Note: the PDK is modified. The flow below ran on IHP SG13G2 with a modified .lib file, in which the cells' delays, pin capacitances and power were randomly rescaled. The results are therefore not those of the original IHP SG13G2. The other PDK files (.lef, .gds, wire RC) are unchanged.

**src/rtl/fifo_pkg.sv**
```systemverilog
// Shared constants and sizing helper for the synchronous FIFO.
package fifo_pkg;

   localparam int DEF_DATA_WIDTH = 8;
   localparam int DEF_DEPTH      = 8;

   function automatic int addr_w(input int depth);
      return $clog2(depth);
   endfunction

endpackage

```
**src/rtl/sync_fifo_mem.sv**
```systemverilog
// Simple dual-port register array: synchronous write, registered read with enable.
module sync_fifo_mem
   import fifo_pkg::*;
#(
   parameter int DATA_WIDTH = DEF_DATA_WIDTH,
   parameter int DEPTH      = DEF_DEPTH,
   parameter int AW         = addr_w(DEF_DEPTH)
) (
   input  logic                  clk,
   input  logic                  rstn,
   input  logic                  i_we,
   input  logic [AW-1:0]         i_waddr,
   input  logic [DATA_WIDTH-1:0] i_wdata,
   input  logic                  i_re,
   input  logic [AW-1:0]         i_raddr,
   output logic [DATA_WIDTH-1:0] o_rdata
);

   logic [DATA_WIDTH-1:0] r_mem [DEPTH];
   logic [DATA_WIDTH-1:0] r_rdata;

   // Storage is deliberately left out of reset; only the read register clears.
   always_ff @(posedge clk) begin
      if (i_we) r_mem[i_waddr] <= i_wdata;
   end

   always_ff @(posedge clk or negedge rstn) begin
      if (!rstn)     r_rdata <= '0;
      else if (i_re) r_rdata <= r_mem[i_raddr];
   end

   assign o_rdata = r_rdata;

endmodule

```
**src/rtl/sync_fifo.sv**
```systemverilog
// Single-clock FIFO: wrapping pointers, occupancy count and flags around a register array.
module sync_fifo
   import fifo_pkg::*;
#(
   parameter int DATA_WIDTH = DEF_DATA_WIDTH,
   parameter int DEPTH      = DEF_DEPTH
) (
   input  logic                  clk,
   input  logic                  rstn,
   input  logic                  wr_en,
   input  logic                  rd_en,
   input  logic [DATA_WIDTH-1:0] data_in,
   output logic [DATA_WIDTH-1:0] data_out,
   output logic                  full,
   output logic                  empty
);

   localparam int AW = addr_w(DEPTH);
   localparam int CW = AW + 1;
   localparam logic [CW-1:0] FULL_CNT = CW'(DEPTH);

   logic [AW-1:0] r_wptr;
   logic [AW-1:0] r_rptr;
   logic [CW-1:0] r_count;
   logic          w_full;
   logic          w_empty;
   logic          w_wr_acc;
   logic          w_rd_acc;

   assign w_full   = (r_count == FULL_CNT);
   assign w_empty  = (r_count == '0);
   assign w_wr_acc = wr_en && !w_full;
   assign w_rd_acc = rd_en && !w_empty;

   // Power-of-two depth lets the pointers wrap by natural overflow.
   always_ff @(posedge clk or negedge rstn) begin
      if (!rstn) begin
         r_wptr  <= '0;
         r_rptr  <= '0;
         r_count <= '0;
      end else begin
         if (w_wr_acc) r_wptr <= r_wptr + 1'b1;
         if (w_rd_acc) r_rptr <= r_rptr + 1'b1;
         case ({w_wr_acc, w_rd_acc})
            2'b10:   r_count <= r_count + 1'b1;
            2'b01:   r_count <= r_count - 1'b1;
            default: r_count <= r_count;
         endcase
      end
   end

   sync_fifo_mem #(
      .DATA_WIDTH (DATA_WIDTH),
      .DEPTH      (DEPTH),
      .AW         (AW)
   ) u_mem (
      .clk     (clk),
      .rstn    (rstn),
      .i_we    (w_wr_acc),
      .i_waddr (r_wptr),
      .i_wdata (data_in),
      .i_re    (w_rd_acc),
      .i_raddr (r_rptr),
      .o_rdata (data_out)
   );

   assign full  = w_full;
   assign empty = w_empty;

endmodule

```
**config.mk**
```make
export PLATFORM = ihp-sg13g2
export DESIGN_NAME = sync_fifo
export DESIGN_NICKNAME = d
export VERILOG_FILES = /design/src/rtl/fifo_pkg.sv /design/src/rtl/sync_fifo_mem.sv /design/src/rtl/sync_fifo.sv
export SDC_FILE = /design/constraint.sdc
export NUM_CORES = 1
export LEC_CHECK = 0
export BUFFER_PORTS_ARGS = -buffer_cell sg13g2_buf_2
export CAP_MARGIN = 20
export CELL_PAD_IN_SITES_DETAIL_PLACEMENT = 0
export CELL_PAD_IN_SITES_GLOBAL_PLACEMENT = 1
export CORE_MARGIN = 35
export CORE_UTILIZATION = 35
export DETAILED_ROUTE_END_ITERATION = 8
export LIB_FILES = /design/modified/sg13g2_stdcell_typ_1p20V_25C.lib
export PLACE_DENSITY = 0.66
export SKIP_LAST_GASP = 1
export SLEW_MARGIN = 20
export SYNTH_ARGS = -nofsm -noshare
export SYNTH_HDL_FRONTEND = slang
export SYNTH_SLANG_ARGS = --single-unit
```
**constraint.sdc**
```tcl
create_clock -name clk -period 1.5 [get_ports clk]
set_clock_uncertainty 0.2 [all_clocks]
set_input_delay 0.3 -clock clk [delete_from_list [all_inputs] [get_ports clk]]
set_output_delay 0.3 -clock clk [all_outputs]
set_load 0.005 [all_outputs]
```
**ihp-sg13g2_excerpts/config.mk**
```make
# From ihp-sg13g2/config.mk (excerpt)
# The design's config.mk overrides what is set with ?=.
export DONT_USE_CELLS += \
sg13g2_lgcp_1 \
sg13g2_sighold \
sg13g2_slgcp_1 \
sg13g2_dfrbp_2
export CORE_MARGIN ?= 17.5
export PLACE_DENSITY ?= 0.65
export MIN_ROUTING_LAYER    ?= Metal2
export MAX_ROUTING_LAYER    ?= Metal5
```
**ihp-sg13g2_excerpts/tech.lef**
```lef
# From ihp-sg13g2/lef/sg13g2_tech.lef (excerpt)
LAYER Metal1
  TYPE ROUTING ;
  DIRECTION HORIZONTAL ;
  PITCH 0.42 ;
  WIDTH 0.16 ;
END Metal1
LAYER Metal2
  TYPE ROUTING ;
  DIRECTION VERTICAL ;
  PITCH 0.48 ;
  WIDTH 0.20 ;
END Metal2
LAYER Metal3
  TYPE ROUTING ;
  DIRECTION HORIZONTAL ;
  PITCH 0.42 ;
  WIDTH 0.20 ;
END Metal3
LAYER Metal4
  TYPE ROUTING ;
  DIRECTION VERTICAL ;
  PITCH 0.48 ;
  WIDTH 0.20 ;
END Metal4
LAYER Metal5
  TYPE ROUTING ;
  DIRECTION HORIZONTAL ;
  PITCH 0.42 ;
  WIDTH 0.20 ;
END Metal5
# From ihp-sg13g2/lef/sg13g2_stdcell.lef (excerpt)
SITE CoreSite
  CLASS CORE ;
  SIZE 0.48 BY 3.78 ;
END CoreSite
```
**ihp-sg13g2_excerpts/setRC.tcl**
```tcl
# From ihp-sg13g2/setRC.tcl (excerpt)
# kohm/um and pF/um, for estimates until the routed wires are extracted.
set_layer_rc -layer Metal2 -resistance 2.53519E-03 -capacitance 1.69121E-04
set_layer_rc -layer Metal3 -resistance 1.54329E-03 -capacitance 1.82832E-04
set_layer_rc -layer Metal4 -resistance 6.31424E-04 -capacitance 1.66454E-04
set_layer_rc -layer Metal5 -resistance 6.84051E-04 -capacitance 8.57431E-05
set_wire_rc -signal -resistance 2.07259E-03 -capacitance 1.73072E-04
set_wire_rc -clock -resistance 2.48603E-03 -capacitance 1.44812E-04
```
**ihp-sg13g2_excerpts/modified/cells.lib**
```liberty
/* Modified .lib (not the original IHP SG13G2 values) */
/* Excerpt of the modified library that the flow read. It holds, for a selection of cell families,
   the type with the most total area after synthesis (run 1). Some cells of the worst setup path
   after layout (run 1) are included. Delay tables are given for some arcs of that path, cut to the
   rows and columns near its slews and loads. Further tables are examples, with their first few
   index points only. Everything else is left out. */
/* /design/modified/sg13g2_stdcell_typ_1p20V_25C.lib (modified) */
library (sg13g2_stdcell_typ_1p20V_25C) {
  delay_model : table_lookup;
  capacitive_load_unit (1,pf);
  leakage_power_unit : "1pW";
  time_unit : "1ns";
  voltage_unit : "1V";
  nom_voltage : 1.2;
  power_lut_template (POWER_7x7ds1) {
    variable_1 : input_transition_time;
    variable_2 : total_output_net_capacitance;
  }
  lu_table_template (TIMING_DELAY_7x7ds1) {
    variable_1 : input_net_transition;
    variable_2 : total_output_net_capacitance;
  }
  power_lut_template (passive_POWER_7x1ds1) {
    variable_1 : input_transition_time;
  }
  cell (sg13g2_a22oi_1) {
    area : 10.8486;
    cell_leakage_power : 94.4282;
    pin (Y) {
      direction : "output";
      function : "!((A1*A2)+(B1*B2))";
      timing () {
        related_pin : "A1";
        timing_sense : negative_unate;
        timing_type : combinational;
        cell_rise (TIMING_DELAY_7x7ds1) {
          index_1 ("0.0186, 0.0966");
          index_2 ("0.001, 0.0234");
          values ( \
            "0.0578606, 0.198539", \
            "0.08777, 0.234176" \
          );
        }
      }
    }
    pin (A1) {
      direction : "input";
      capacitance : 0.00307257;
      rise_capacitance : 0.00304976;
      fall_capacitance : 0.00309538;
    }
    pin (A2) {
      direction : "input";
      capacitance : 0.00306473;
      rise_capacitance : 0.00311559;
      fall_capacitance : 0.00301389;
    }
    pin (B1) {
      direction : "input";
      capacitance : 0.00300749;
      rise_capacitance : 0.0031433;
      fall_capacitance : 0.00287169;
    }
    pin (B2) {
      direction : "input";
      capacitance : 0.00298524;
      rise_capacitance : 0.003048;
      fall_capacitance : 0.00292248;
    }
  }
  cell (sg13g2_and3_1) {
    area : 12.7008;
    cell_leakage_power : 124.663;
    pin (X) {
      direction : "output";
      function : "(A*B*C)";
      timing () {
        related_pin : "A";
        timing_sense : positive_unate;
        timing_type : combinational;
        cell_rise (TIMING_DELAY_7x7ds1) {
          index_1 ("0.0186, 0.0966, 0.174");
          index_2 ("0.001, 0.0234, 0.039");
          values ( \
            "0.0530412, 0.0976497, 0.123588", \
            "0.071803, 0.116713, 0.142821", \
            "0.0854609, 0.131276, 0.157397" \
          );
        }
      }
    }
    pin (A) {
      direction : "input";
      capacitance : 0.00311894;
      rise_capacitance : 0.00311018;
      fall_capacitance : 0.00312768;
    }
    pin (B) {
      direction : "input";
      capacitance : 0.00309272;
      rise_capacitance : 0.00314453;
      fall_capacitance : 0.00304092;
    }
    pin (C) {
      direction : "input";
      capacitance : 0.00310265;
      rise_capacitance : 0.00316923;
      fall_capacitance : 0.00303607;
    }
  }
  cell (sg13g2_buf_1) {
    area : 7.2576;
    pin (X) {
      direction : "output";
      function : "A";
      timing () {
        related_pin : "A";
        timing_sense : positive_unate;
        timing_type : combinational;
        cell_fall (TIMING_DELAY_7x7ds1) {
          index_1 ("0.0186, 0.0966, 0.174");
          index_2 ("0.0234, 0.039, 0.0648");
          values ( \
            "0.112207, 0.148485, 0.208175", \
            "0.147821, 0.184168, 0.243906", \
            "0.170003, 0.206463, 0.26636" \
          );
        }
      }
    }
    pin (A) {
      direction : "input";
      capacitance : 0.00201442;
      rise_capacitance : 0.00204053;
      fall_capacitance : 0.0019883;
    }
  }
  cell (sg13g2_buf_2) {
    area : 9.072;
    pin (X) {
      direction : "output";
      function : "A";
      timing () {
        related_pin : "A";
        timing_sense : positive_unate;
        timing_type : combinational;
        cell_rise (TIMING_DELAY_7x7ds1) {
          index_1 ("0.0186, 0.0966, 0.174, 0.3294");
          index_2 ("0.001, 0.0468");
          values ( \
            "0.058311, 0.13125", \
            "0.0972487, 0.171312", \
            "0.122442, 0.198046", \
            "0.158904, 0.238906" \
          );
        }
      }
    }
    pin (A) {
      direction : "input";
      capacitance : 0.00233114;
      rise_capacitance : 0.00237007;
      fall_capacitance : 0.00229221;
    }
  }
  cell (sg13g2_buf_8) {
    area : 23.5872;
    cell_leakage_power : 547.225;
    pin (X) {
      direction : "output";
      function : "A";
    }
    pin (A) {
      direction : "input";
      capacitance : 0.00762354;
      rise_capacitance : 0.00775088;
      fall_capacitance : 0.00749622;
    }
  }
  cell (sg13g2_dfrbpq_1) {
    area : 48.9888;
    cell_leakage_power : 306.31;
    pin (Q) {
      direction : "output";
      function : "IQ";
      timing () {
        related_pin : "CLK";
        timing_sense : non_unate;
        timing_type : rising_edge;
        cell_fall (TIMING_DELAY_7x7ds1) {
          index_1 ("0.0186, 0.0966");
          index_2 ("0.001, 0.0234");
          values ( \
            "0.107999, 0.146383", \
            "0.134326, 0.172797" \
          );
        }
      }
    }
    pin (CLK) {
      direction : "input";
      capacitance : 0.0034898;
      rise_capacitance : 0.00374138;
      fall_capacitance : 0.00319628;
      internal_power () {
        rise_power (passive_POWER_7x1ds1) {
          index_1 ("0.0186, 0.0966, 0.174");
          values ( \
            "0.0058548, 0.00565007, 0.00566406" \
          );
        }
      }
    }
    pin (D) {
      direction : "input";
      capacitance : 0.00178872;
      rise_capacitance : 0.00177601;
      fall_capacitance : 0.00180145;
    }
    pin (RESET_B) {
      direction : "input";
      capacitance : 0.00640919;
      rise_capacitance : 0.0064217;
      fall_capacitance : 0.00639876;
    }
    ff (IQ,IQN) {
      clear : "RESET_B'";
      clocked_on : "CLK";
      next_state : "D";
    }
  }
  cell (sg13g2_inv_1) {
    area : 5.4432;
    cell_leakage_power : 48.5125;
    pin (Y) {
      direction : "output";
      function : "!(A)";
      timing () {
        related_pin : "A";
        timing_sense : negative_unate;
        timing_type : combinational;
        cell_rise (TIMING_DELAY_7x7ds1) {
          index_1 ("0.0186, 0.0966");
          index_2 ("0.001, 0.0234, 0.039");
          values ( \
            "0.0211816, 0.0874438, 0.131981", \
            "0.0410284, 0.1312, 0.177512" \
          );
        }
      }
    }
    pin (A) {
      direction : "input";
      capacitance : 0.00260938;
      rise_capacitance : 0.00265647;
      fall_capacitance : 0.0025623;
    }
  }
  cell (sg13g2_mux2_1) {
    area : 18.144;
    cell_leakage_power : 177.364;
    pin (X) {
      direction : "output";
      function : "(!S*A0)+(S*A1)";
      timing () {
        related_pin : "A0";
        timing_sense : positive_unate;
        timing_type : combinational;
        cell_rise (TIMING_DELAY_7x7ds1) {
          index_1 ("0.0186, 0.0966");
          index_2 ("0.001, 0.0234, 0.039");
          values ( \
            "0.0785401, 0.148746, 0.192875", \
            "0.113845, 0.184382, 0.228606" \
          );
        }
      }
      internal_power () {
        related_pin : "S";
        rise_power (POWER_7x7ds1) {
          index_1 ("0.0186, 0.0966, 0.174");
          index_2 ("0.001, 0.0234, 0.039");
          values ( \
            "0.00526453, 0.00548527, 0.00550122", \
            "0.00521155, 0.0054211, 0.00545498", \
            "0.00519345, 0.00536194, 0.00539767" \
          );
        }
      }
    }
    pin (A0) {
      direction : "input";
      capacitance : 0.00255811;
      rise_capacitance : 0.00259717;
      fall_capacitance : 0.00251903;
    }
    pin (A1) {
      direction : "input";
      capacitance : 0.00265384;
      rise_capacitance : 0.00269275;
      fall_capacitance : 0.00261493;
    }
    pin (S) {
      direction : "input";
      capacitance : 0.00464629;
      rise_capacitance : 0.00468886;
      fall_capacitance : 0.00460371;
    }
  }
  cell (sg13g2_nand2b_1) {
    area : 9.072;
    cell_leakage_power : 108.039;
    pin (Y) {
      direction : "output";
      function : "!(!A_N*B)";
      timing () {
        related_pin : "A_N";
        timing_sense : positive_unate;
        timing_type : combinational;
        cell_rise (TIMING_DELAY_7x7ds1) {
          index_1 ("0.0186, 0.0966");
          index_2 ("0.001, 0.0234");
          values ( \
            "0.0421928, 0.095226", \
            "0.0692073, 0.122703" \
          );
        }
      }
    }
    pin (A_N) {
      direction : "input";
      capacitance : 0.00302694;
      rise_capacitance : 0.00306734;
      fall_capacitance : 0.00298655;
    }
    pin (B) {
      direction : "input";
      capacitance : 0.00408425;
      rise_capacitance : 0.00424401;
      fall_capacitance : 0.0039245;
    }
  }
  cell (sg13g2_nor2b_1) {
    area : 9.072;
    cell_leakage_power : 74.2471;
    pin (Y) {
      direction : "output";
      function : "!(A+!B_N)";
    }
    pin (A) {
      direction : "input";
      capacitance : 0.00339124;
      rise_capacitance : 0.00347696;
      fall_capacitance : 0.00330551;
    }
    pin (B_N) {
      direction : "input";
      capacitance : 0.00262848;
      rise_capacitance : 0.00266351;
      fall_capacitance : 0.00259346;
    }
  }
  cell (sg13g2_nor4_2) {
    area : 21.7728;
    pin (Y) {
      direction : "output";
      function : "!(A+B+C+D)";
      timing () {
        related_pin : "A";
        timing_sense : negative_unate;
        timing_type : combinational;
        cell_rise (TIMING_DELAY_7x7ds1) {
          index_1 ("0.0966, 0.174, 0.3294");
          index_2 ("0.001, 0.0468");
          values ( \
            "0.113428, 0.34206", \
            "0.127251, 0.358273", \
            "0.146028, 0.386758" \
          );
        }
      }
    }
    pin (A) {
      direction : "input";
      capacitance : 0.0066803;
      rise_capacitance : 0.00660313;
      fall_capacitance : 0.00675746;
    }
    pin (B) {
      direction : "input";
      capacitance : 0.00663191;
      rise_capacitance : 0.00661178;
      fall_capacitance : 0.00665202;
    }
    pin (C) {
      direction : "input";
      capacitance : 0.00657959;
      rise_capacitance : 0.00661217;
      fall_capacitance : 0.00654701;
    }
    pin (D) {
      direction : "input";
      capacitance : 0.00641941;
      rise_capacitance : 0.00663367;
      fall_capacitance : 0.00620514;
    }
  }
  cell (sg13g2_o21ai_1) {
    area : 9.072;
    cell_leakage_power : 88.648;
    pin (Y) {
      direction : "output";
      function : "!((A1+A2)*B1)";
      timing () {
        related_pin : "A1";
        timing_sense : negative_unate;
        timing_type : combinational;
        cell_rise (TIMING_DELAY_7x7ds1) {
          index_1 ("0.0186, 0.0966, 0.174");
          index_2 ("0.001, 0.0234");
          values ( \
            "0.0601573, 0.201264", \
            "0.0858135, 0.230429", \
            "0.102496, 0.255389" \
          );
        }
      }
      internal_power () {
        related_pin : "B1";
        rise_power (POWER_7x7ds1) {
          index_1 ("0.0186, 0.0966");
          index_2 ("0.001, 0.0234, 0.039");
          values ( \
            "0.00144996, 0.00188966, 0.00188313", \
            "0.00131865, 0.00168758, 0.00172094" \
          );
        }
      }
    }
    pin (A1) {
      direction : "input";
      capacitance : 0.00428187;
      rise_capacitance : 0.00439951;
      fall_capacitance : 0.00416423;
    }
    pin (A2) {
      direction : "input";
      capacitance : 0.00424256;
      rise_capacitance : 0.00447998;
      fall_capacitance : 0.00400515;
    }
    pin (B1) {
      direction : "input";
      capacitance : 0.00407623;
      rise_capacitance : 0.00419052;
      fall_capacitance : 0.00396194;
    }
  }
  cell (sg13g2_tiehi) {
    area : 7.2576;
    cell_leakage_power : 41.2269;
    pin (L_HI) {
      direction : "output";
      function : "1";
    }
  }
  cell (sg13g2_xnor2_1) {
    area : 14.5152;
    cell_leakage_power : 161.657;
    pin (Y) {
      direction : "output";
      function : "!(A^B)";
      timing () {
        related_pin : "A";
        timing_sense : non_unate;
        timing_type : combinational;
        cell_rise (TIMING_DELAY_7x7ds1) {
          index_1 ("0.0186, 0.0966");
          index_2 ("0.001, 0.0234, 0.039");
          values ( \
            "0.0348135, 0.119306, 0.176862", \
            "0.0524402, 0.139893, 0.197683" \
          );
        }
      }
    }
    pin (A) {
      direction : "input";
      capacitance : 0.00511583;
      rise_capacitance : 0.00514603;
      fall_capacitance : 0.00508563;
    }
    pin (B) {
      direction : "input";
      capacitance : 0.00463036;
      rise_capacitance : 0.00464975;
      fall_capacitance : 0.00461098;
    }
  }
}
```
The following results are with the modified .lib, not the original.
Use of the excerpt's cells after synthesis (run 1):

Cells by type
* dfrbpq_1: number 82, area of all instances 4017.1 um2
* mux2_1: number 64, area of all instances 1161.2 um2
* o21ai_1: number 43, area of all instances 390.1 um2
* nand2b_1: number 33, area of all instances 299.4 um2
* buf_8: number 9, area of all instances 212.3 um2
* xnor2_1: number 6, area of all instances 87.1 um2
* buf_2: number 8, area of all instances 72.6 um2
* nor2b_1: number 6, area of all instances 54.4 um2
* and3_1: number 3, area of all instances 38.1 um2
* buf_1: number 3, area of all instances 21.8 um2
* nor4_2: number 1, area of all instances 21.8 um2
* a22oi_1: number 2, area of all instances 21.7 um2
* inv_1: number 3, area of all instances 16.3 um2
* tiehi: number 1, area of all instances 7.3 um2
* types not in the excerpt (18): number 50, area of all instances 787.4 um2
* all cells: number 314, area of all instances 7208.5 um2

Slew, load and delay along the final worst setup path (run 1):

Loads are pin plus wire capacitance. Wire resistance can move a delay away from a plain table lookup.

* kind: register to output
* clock arrival at the launching flip-flop: 0.2942 ns

Arc by arc
* dfrbpq_1: timing arc CLK to Q, transitions rise to fall, wire delay to the input 0.0000 ns, slew at the input 0.0311 ns, fanout 2, load capacitance 0.0106 pF, cell delay 0.1286 ns
* buf_1: timing arc A to X, transitions fall to fall, wire delay to the input 0.0001 ns, slew at the input 0.0287 ns, fanout 8, load capacitance 0.0383 pF, cell delay 0.1512 ns
* nor4_2: timing arc A to Y, transitions fall to rise, wire delay to the input 0.0002 ns, slew at the input 0.1284 ns, fanout 3, load capacitance 0.0110 pF, cell delay 0.1690 ns
* buf_2: timing arc A to X, transitions rise to rise, wire delay to the input 0.0001 ns, slew at the input 0.1268 ns, fanout 1, load capacitance 0.0083 pF, cell delay 0.1190 ns

* data arrival time: 0.8626 ns
* required time: 1.0000 ns
* path slack: 0.1374 ns

The following results are with the modified .lib, not the original.
==> metrics.cfg, run 1 <==
[floorplanning]
io_pins = 22
die_y_um = 214
start_util_pct = 36.0
core_region_area_um2 = 20000
rows = 37
dieWidth_um = 214
die_area_um2 = 45600
nWellTaps = 0

[power]
leakage_uw = 0.553
power_uw = 6670
power_density_nw_per_um2 = 773
ir_drop_mv = 26.7

[cells_and_area]
multi_input_area_um2 = 2720
fin_nets = 435
antenna_cells = 0
area_delta_synth_final_pct = 19.8
fin_area_um2 = 8630
n_fill_cell = 1141
regArea_um2 = 4020
fin_cells = 435
final_layout_size_suffix_gt1_share_pct = 15.2

[route]
first_iter_violations = 87
dr.pass1.iters = 4
routedWlPerCell_um = 26.3
drc = 0
antenna_left = 0
wirelength_um = 11400
via_per_inst = 5.63
dr_total_vias = 2451

[placement]
dpl.cell_count = 403
hpwl_um = 8190
gp_congestion = 0.488
placed_area_um2 = 7660
port_buffers = 21
place_ws_ns = 0.0568

[yosys]
synth_area_leaders = dfrbpq_1 56%, mux2_1 16%, o21ai_1 5.4%
ys_types = 32
synth_top_flop_cell = dfrbpq_1
ys_seq_area_share_pct = 55.7
netlist_area_um2 = 7210
synth.largest_area_cell = dfrbpq_1
avgSynthCellArea_um2 = 23.0
synth_most_common_cell = dfrbpq_1
synth_seq_cells = 82
ys_top_cells_by_count = 82 x dfrbpq_1, 64 x mux2_1, 43 x o21ai_1
ys_warn_count = 1
syn_inst = 314
yosysTopAreaCellShare_pct = 55.7

[setup_path]
max_stage_delay_ns = 0.17
crit_buf_inv = 2
crit_family = buffers and inverters
cp_max_fo = 8
cp-start-kind = register
endpoint_kind = output pin
arrival_ns = 0.86
crit_chain = buf_1, nor4_2, buf_2
slowest_stage = nor4_2
crit_type = register to output pin
critPathRequiredTime_ns = 1.00

[global_route]
grt_overflow = 0
grt_use_metal2_pct = 7.92
grt_pass1_wl_um = 17700
grt_pass1_vias = 2674
grtUsageTotal_pct = 3.53
antenna_found_initial = 0
grt_start_max_net_pins = 17
grt_use_metal4_pct = 0.0574
grt_busiest_layer = Metal2
gr-usage-metal3_pct = 6.28

[clock_network]
cts_setup_buffers = 0
clk_path_buf_depth = 2
numCtsBuffers = 17
cts_resized = 0
cts.sinks = 82
cts_tree = built
clkLatencyLatePin_ns = 0.29
cts_root_buf = buf_8
cts-hold-fix-buffers = 1
clock_tree.htree_level_count = 4
clkTransAtPathRegs_ns = 0.03

[sta]
tightest_slew_ns = 0.271
timing.final.crit_period_ns = 1.36
final-setup-viol-count = 0
maxSlewHeadroom_pct = 89.2
finalHoldViolations = 0
timing.final.crit_share_pct = 90.8
fanout_violations = 1
slew_viol_final = 0
fmax_ghz = 0.734
rsz0062_at_grt = no
worst_slack_ns = 0.137
timing.setup.tns_ns = 0

[run_status]
violations = max-fanout violations
status = complete, but fails checks

[min_path]
min_path_type = register to register

[job]
drv_cap = 0

final cells by class:
class,count,share of cell area [%]
flip-flops and latches,82,46.5
multi-input cells,202,31.5
clock buffers,31,11.0
tie cells,64,5.38
repair buffers,52,5.28
inverters,4,0.273
path summary, 6_finish.rpt:
check	depth (start not counted)	slack, ns	from	end
min in group asynchronous	2	0.35	rstn	r_count[1]
worst max-delay path	3	0.14	r_count[0]	empty
worst max register to register	6	0.20	r_count[2]	u_mem.r_mem[4][2]
worst min-delay path	2	0.009	u_mem.o_rdata[4]	u_mem.o_rdata[4]
max in group asynchronous	3	0.43	rstn	u_mem.o_rdata[7]
worst min register to register	2	0.009	u_mem.o_rdata[4]	u_mem.o_rdata[4]
logic make-up (layout without fill, tap and decap cells):
family                 count (synthesis)  in the layout  synth area share, %
AND/OR/NAND/NOR                       74             74                 9.62
flip-flops                            82             82                 55.7
buffers and inverters                 29             87                 6.44
multiplexers                          72             72                 20.3
AO/OA/AOI/OAI                         49             49                 6.37
other                                  1             64                0.101
XOR/XNOR                               7              7                 1.41
power by group:
part | total, uW | switching [uW] | internal (uW)
Clock | 1900 | 765 | 1140
Combinational | 1900 | 1000 | 898
Sequential | 2870 | 500 | 2370
Total | 6670 | 2270 | 4400
tightest hold or removal path, delay by kind of cell (launching register included):
family,cells,cell delay [ns]
AO/OA/AOI/OAI,1,0.03
flip-flops,1,0.12
AND/OR/NAND/NOR,1,0.03
per-layer routing:
metal / wire (um) / vias up / share of wire [%]
Metal4: 130 / 0 / 1.1
Metal3: 5530 / 16 / 48
Metal5: 0 / - / 0
Metal1: - / 1340 / -
Metal2: 5760 / 1095 / 50
sequential cells by signal, summed over array words and instances (netlist names):
signal	count
r_count	4
r_rptr	3
r_wptr	3
u_mem.o_rdata	8
u_mem.r_mem	64
stage by stage:
stage	utilization (%)	hold slack (ns)
6_report	43.2	0.00870
5_1_grt	43.2	0.0215
4_1_cts	43.2	0.0109
3_5_place_dp	38.3	0.00514
3_3_place_gp	38.3	0.00157
2_1_floorplan	-	-0.00396
cells in the final DEF, fill, tap and decap left out, types with 2 or more instances in the layout:
master | Yosys | layout
nand3b_1 | 2 | 2
nor2b_1 | 6 | 6
tiehi | 1 | 64
buf_4 | 3 | 14
a21oi_1 | 2 | 2
inv_1 | 3 | 3
and3_1 | 3 | 3
o21ai_1 | 43 | 43
nand3_1 | 5 | 5
buf_8 | 9 | 2
dfrbpq_1 | 82 | 82
buf_2 | 8 | 29
mux4_1 | 8 | 8
buf_16 | 2 | 16
xnor2_1 | 6 | 6
buf_1 | 3 | 21
a22oi_1 | 2 | 2
mux2_1 | 64 | 64
nand2b_1 | 33 | 33
nand2_1 | 11 | 11
nor3_1 | 3 | 3
nor2_1 | 5 | 5
(Power assumes the default switching activity.)
==> run 2: changes to the inputs <==
PLACE_DENSITY = 0.65   (was 0.66)
SYNTH_HIERARCHICAL = 1   (was unset)
The following results are with the modified .lib, not the original.
==> metrics.cfg, run 2 <==
[run_status]
status = complete, but fails checks
violations = max-fanout violations

[global_route]
grt_pass1_wl_um = 17500
grt_start_max_net_pins = 17
grtUsageTotal_pct = 3.55
antenna_found_initial = 0
grt_pass1_vias = 2435
grt_overflow = 0

[clock_network]
clkLatencyLatePin_ns = 0.29
clock_tree.htree_level_count = 4
clkTransAtPathRegs_ns = 0.03
cts-hold-fix-buffers = 1
cts.sinks = 82
cts_tree = built
cts_root_buf = buf_8
cts_setup_buffers = 0
cts_resized = 0
clk_path_buf_depth = 2
numCtsBuffers = 17

[sta]
slew_viol_final = 0
timing.final.crit_period_ns = 1.43
tightest_slew_ns = 0.287
finalHoldViolations = 0
worst_slack_ns = 0.0725
maxSlewHeadroom_pct = 88.5
timing.setup.tns_ns = 0
fmax_ghz = 0.701
final-setup-viol-count = 0
timing.final.crit_share_pct = 95.2
fanout_violations = 1
rsz0062_at_grt = no

[setup_path]
arrival_ns = 1.43
cp_max_fo = 8
crit_type = input pin to register
endpoint_kind = register
cp-start-kind = input pin
critPathRequiredTime_ns = 1.51

[yosys]
ys_types = 31
synth.largest_area_cell = dfrbpq_1
synth_top_flop_cell = dfrbpq_1
ys_top_cells_by_count = 103 x mux2_1, 82 x dfrbpq_1, 8 x mux4_1
syn_inst = 261
yosysTopAreaCellShare_pct = 56.6
avgSynthCellArea_um2 = 27.2
synth_area_leaders = dfrbpq_1 57%, mux2_1 26%, mux4_1 4.3%
synth_most_common_cell = mux2_1
synth_seq_cells = 82
netlist_area_um2 = 7100
ys_seq_area_share_pct = 56.6
ys_warn_count = 4

[floorplanning]
die_y_um = 212
io_pins = 22
nWellTaps = 0
core_region_area_um2 = 19300
rows = 36
dieWidth_um = 212
die_area_um2 = 45100
start_util_pct = 36.7

[cells_and_area]
final_layout_size_suffix_gt1_share_pct = 19.1
final_cell_mix = 103 x mux2_1, 82 x dfrbpq_1, 64 x tiehi, 29 x buf_2, 16 x buf_16
layout_commonest_cell = mux2_1
fin_nets = 387
largest_register = u_mem/r_mem
fin_area_um2 = 8630
largest_register_ffs = 64
area_delta_synth_final_pct = 21.5
fin_cells = 387
antenna_cells = 0

[route]
routed.top_layer = Metal4
metal2_length_um = 6130
first_iter_violations = 72
wl_metal3_um = 5270
wl_metal4_um = 41
antenna_left = 0
wirelength_um = 11400
routedWlPerCell_um = 29.6
drc = 0
dr_total_vias = 2143
dr.pass1.iters = 4
via_per_inst = 5.54

[placement]
port_buffers = 21
gp_congestion = 0.467
hpwl_um = 8150
dpl.cell_count = 355
placed_area_um2 = 7660
place_ws_ns = 0.144

[min_path]
min_path_type = register to register

[power]
power_density_nw_per_um2 = 753
power_uw = 6490
ir_drop_mv = 16.2
leakage_uw = 0.519

[job]
drv_cap = 0

-- run 2: cell count changes after synthesis, sizes merged, moves of 3 or more --
cell / change
mux2: +41
o21ai: -41
nand2b: -26
buf: -14
nand2: -4
and3: -3
inv: -3
-- run 2: layout make-up --
cell class / count / area [um2]
Tie cell: 64 / 464
Sequential cell: 82 / 4020
Fill cell: 1101 / 10700
Multi-Input combinational cell: 166 / 2770
Clock buffer: 31 / 953
Inverter: 1 / 5.44
Timing Repair Buffer: 43 / 414
-- run 2: critical path: stages --
cell and delay [ns]:
dlygate4sd3_1 0.36, buf_2 0.08, and2_1 0.07, nand2b_1 0.13, nor2_2 0.26, mux2_1 0.23
-- run 2: path summary, 6_finish.rpt --
kind / start / to / slack [ns] / cells past startpoint
min in group asynchronous: rstn / u_mem/o_rdata[0] / 0.06 / 1
setup / recovery: wr_en / u_mem/r_mem[4][0] / 0.07 / 6
hold reg to reg: r_wptr[0] / r_wptr[0] / 0.02 / 1
max in group asynchronous: rstn / u_mem/o_rdata[4] / 0.77 / 2
hold / removal: r_wptr[0] / r_wptr[0] / 0.02 / 1
setup reg to reg: r_count[1] / u_mem/r_mem[4][0] / 0.23 / 6
-- run 2: metal layers --
| metal | GRT usage, % | vias up |
|---|---|---|
| Metal3 | 6.03 | 4 |
| Metal5 | 0 | - |
| Metal1 | - | 1192 |
| Metal2 | 8.41 | 947 |
| Metal4 | 0 | 0 |
-- run 2: report_power, final --
part | total, uW | switching [uW] | internal [uW]
clock | 1900 | 761 | 1140
sequential | 2820 | 446 | 2370
combinational | 1780 | 813 | 962
total | 6490 | 2020 | 4470
-- run 2: stage by stage --
stage | utilization [%] | hold WS [ns]
4_1_cts | 44.6 | 0.0168
5_1_grt | 44.6 | 0.0334
2_1_floorplan | - | -0.00685
3_5_place_dp | 39.6 | 0.0117
3_3_place_gp | 39.6 | 0.0124
6_report | 44.6 | 0.0166
-- run 2: cells by family (layout without fill, tap and decap cells) --
family | count (synthesis) | count (layout) | share of synthesized area (%)
AND/OR/NAND/NOR | 36 | 36 | 4.91
buffers and inverters | 12 | 75 | 4.27
multiplexers | 113 | 113 | 31.2
other | 1 | 64 | 0.102
flip-flops | 82 | 82 | 56.6
AO/OA/AOI/OAI | 9 | 9 | 1.35
XOR/XNOR | 8 | 8 | 1.64
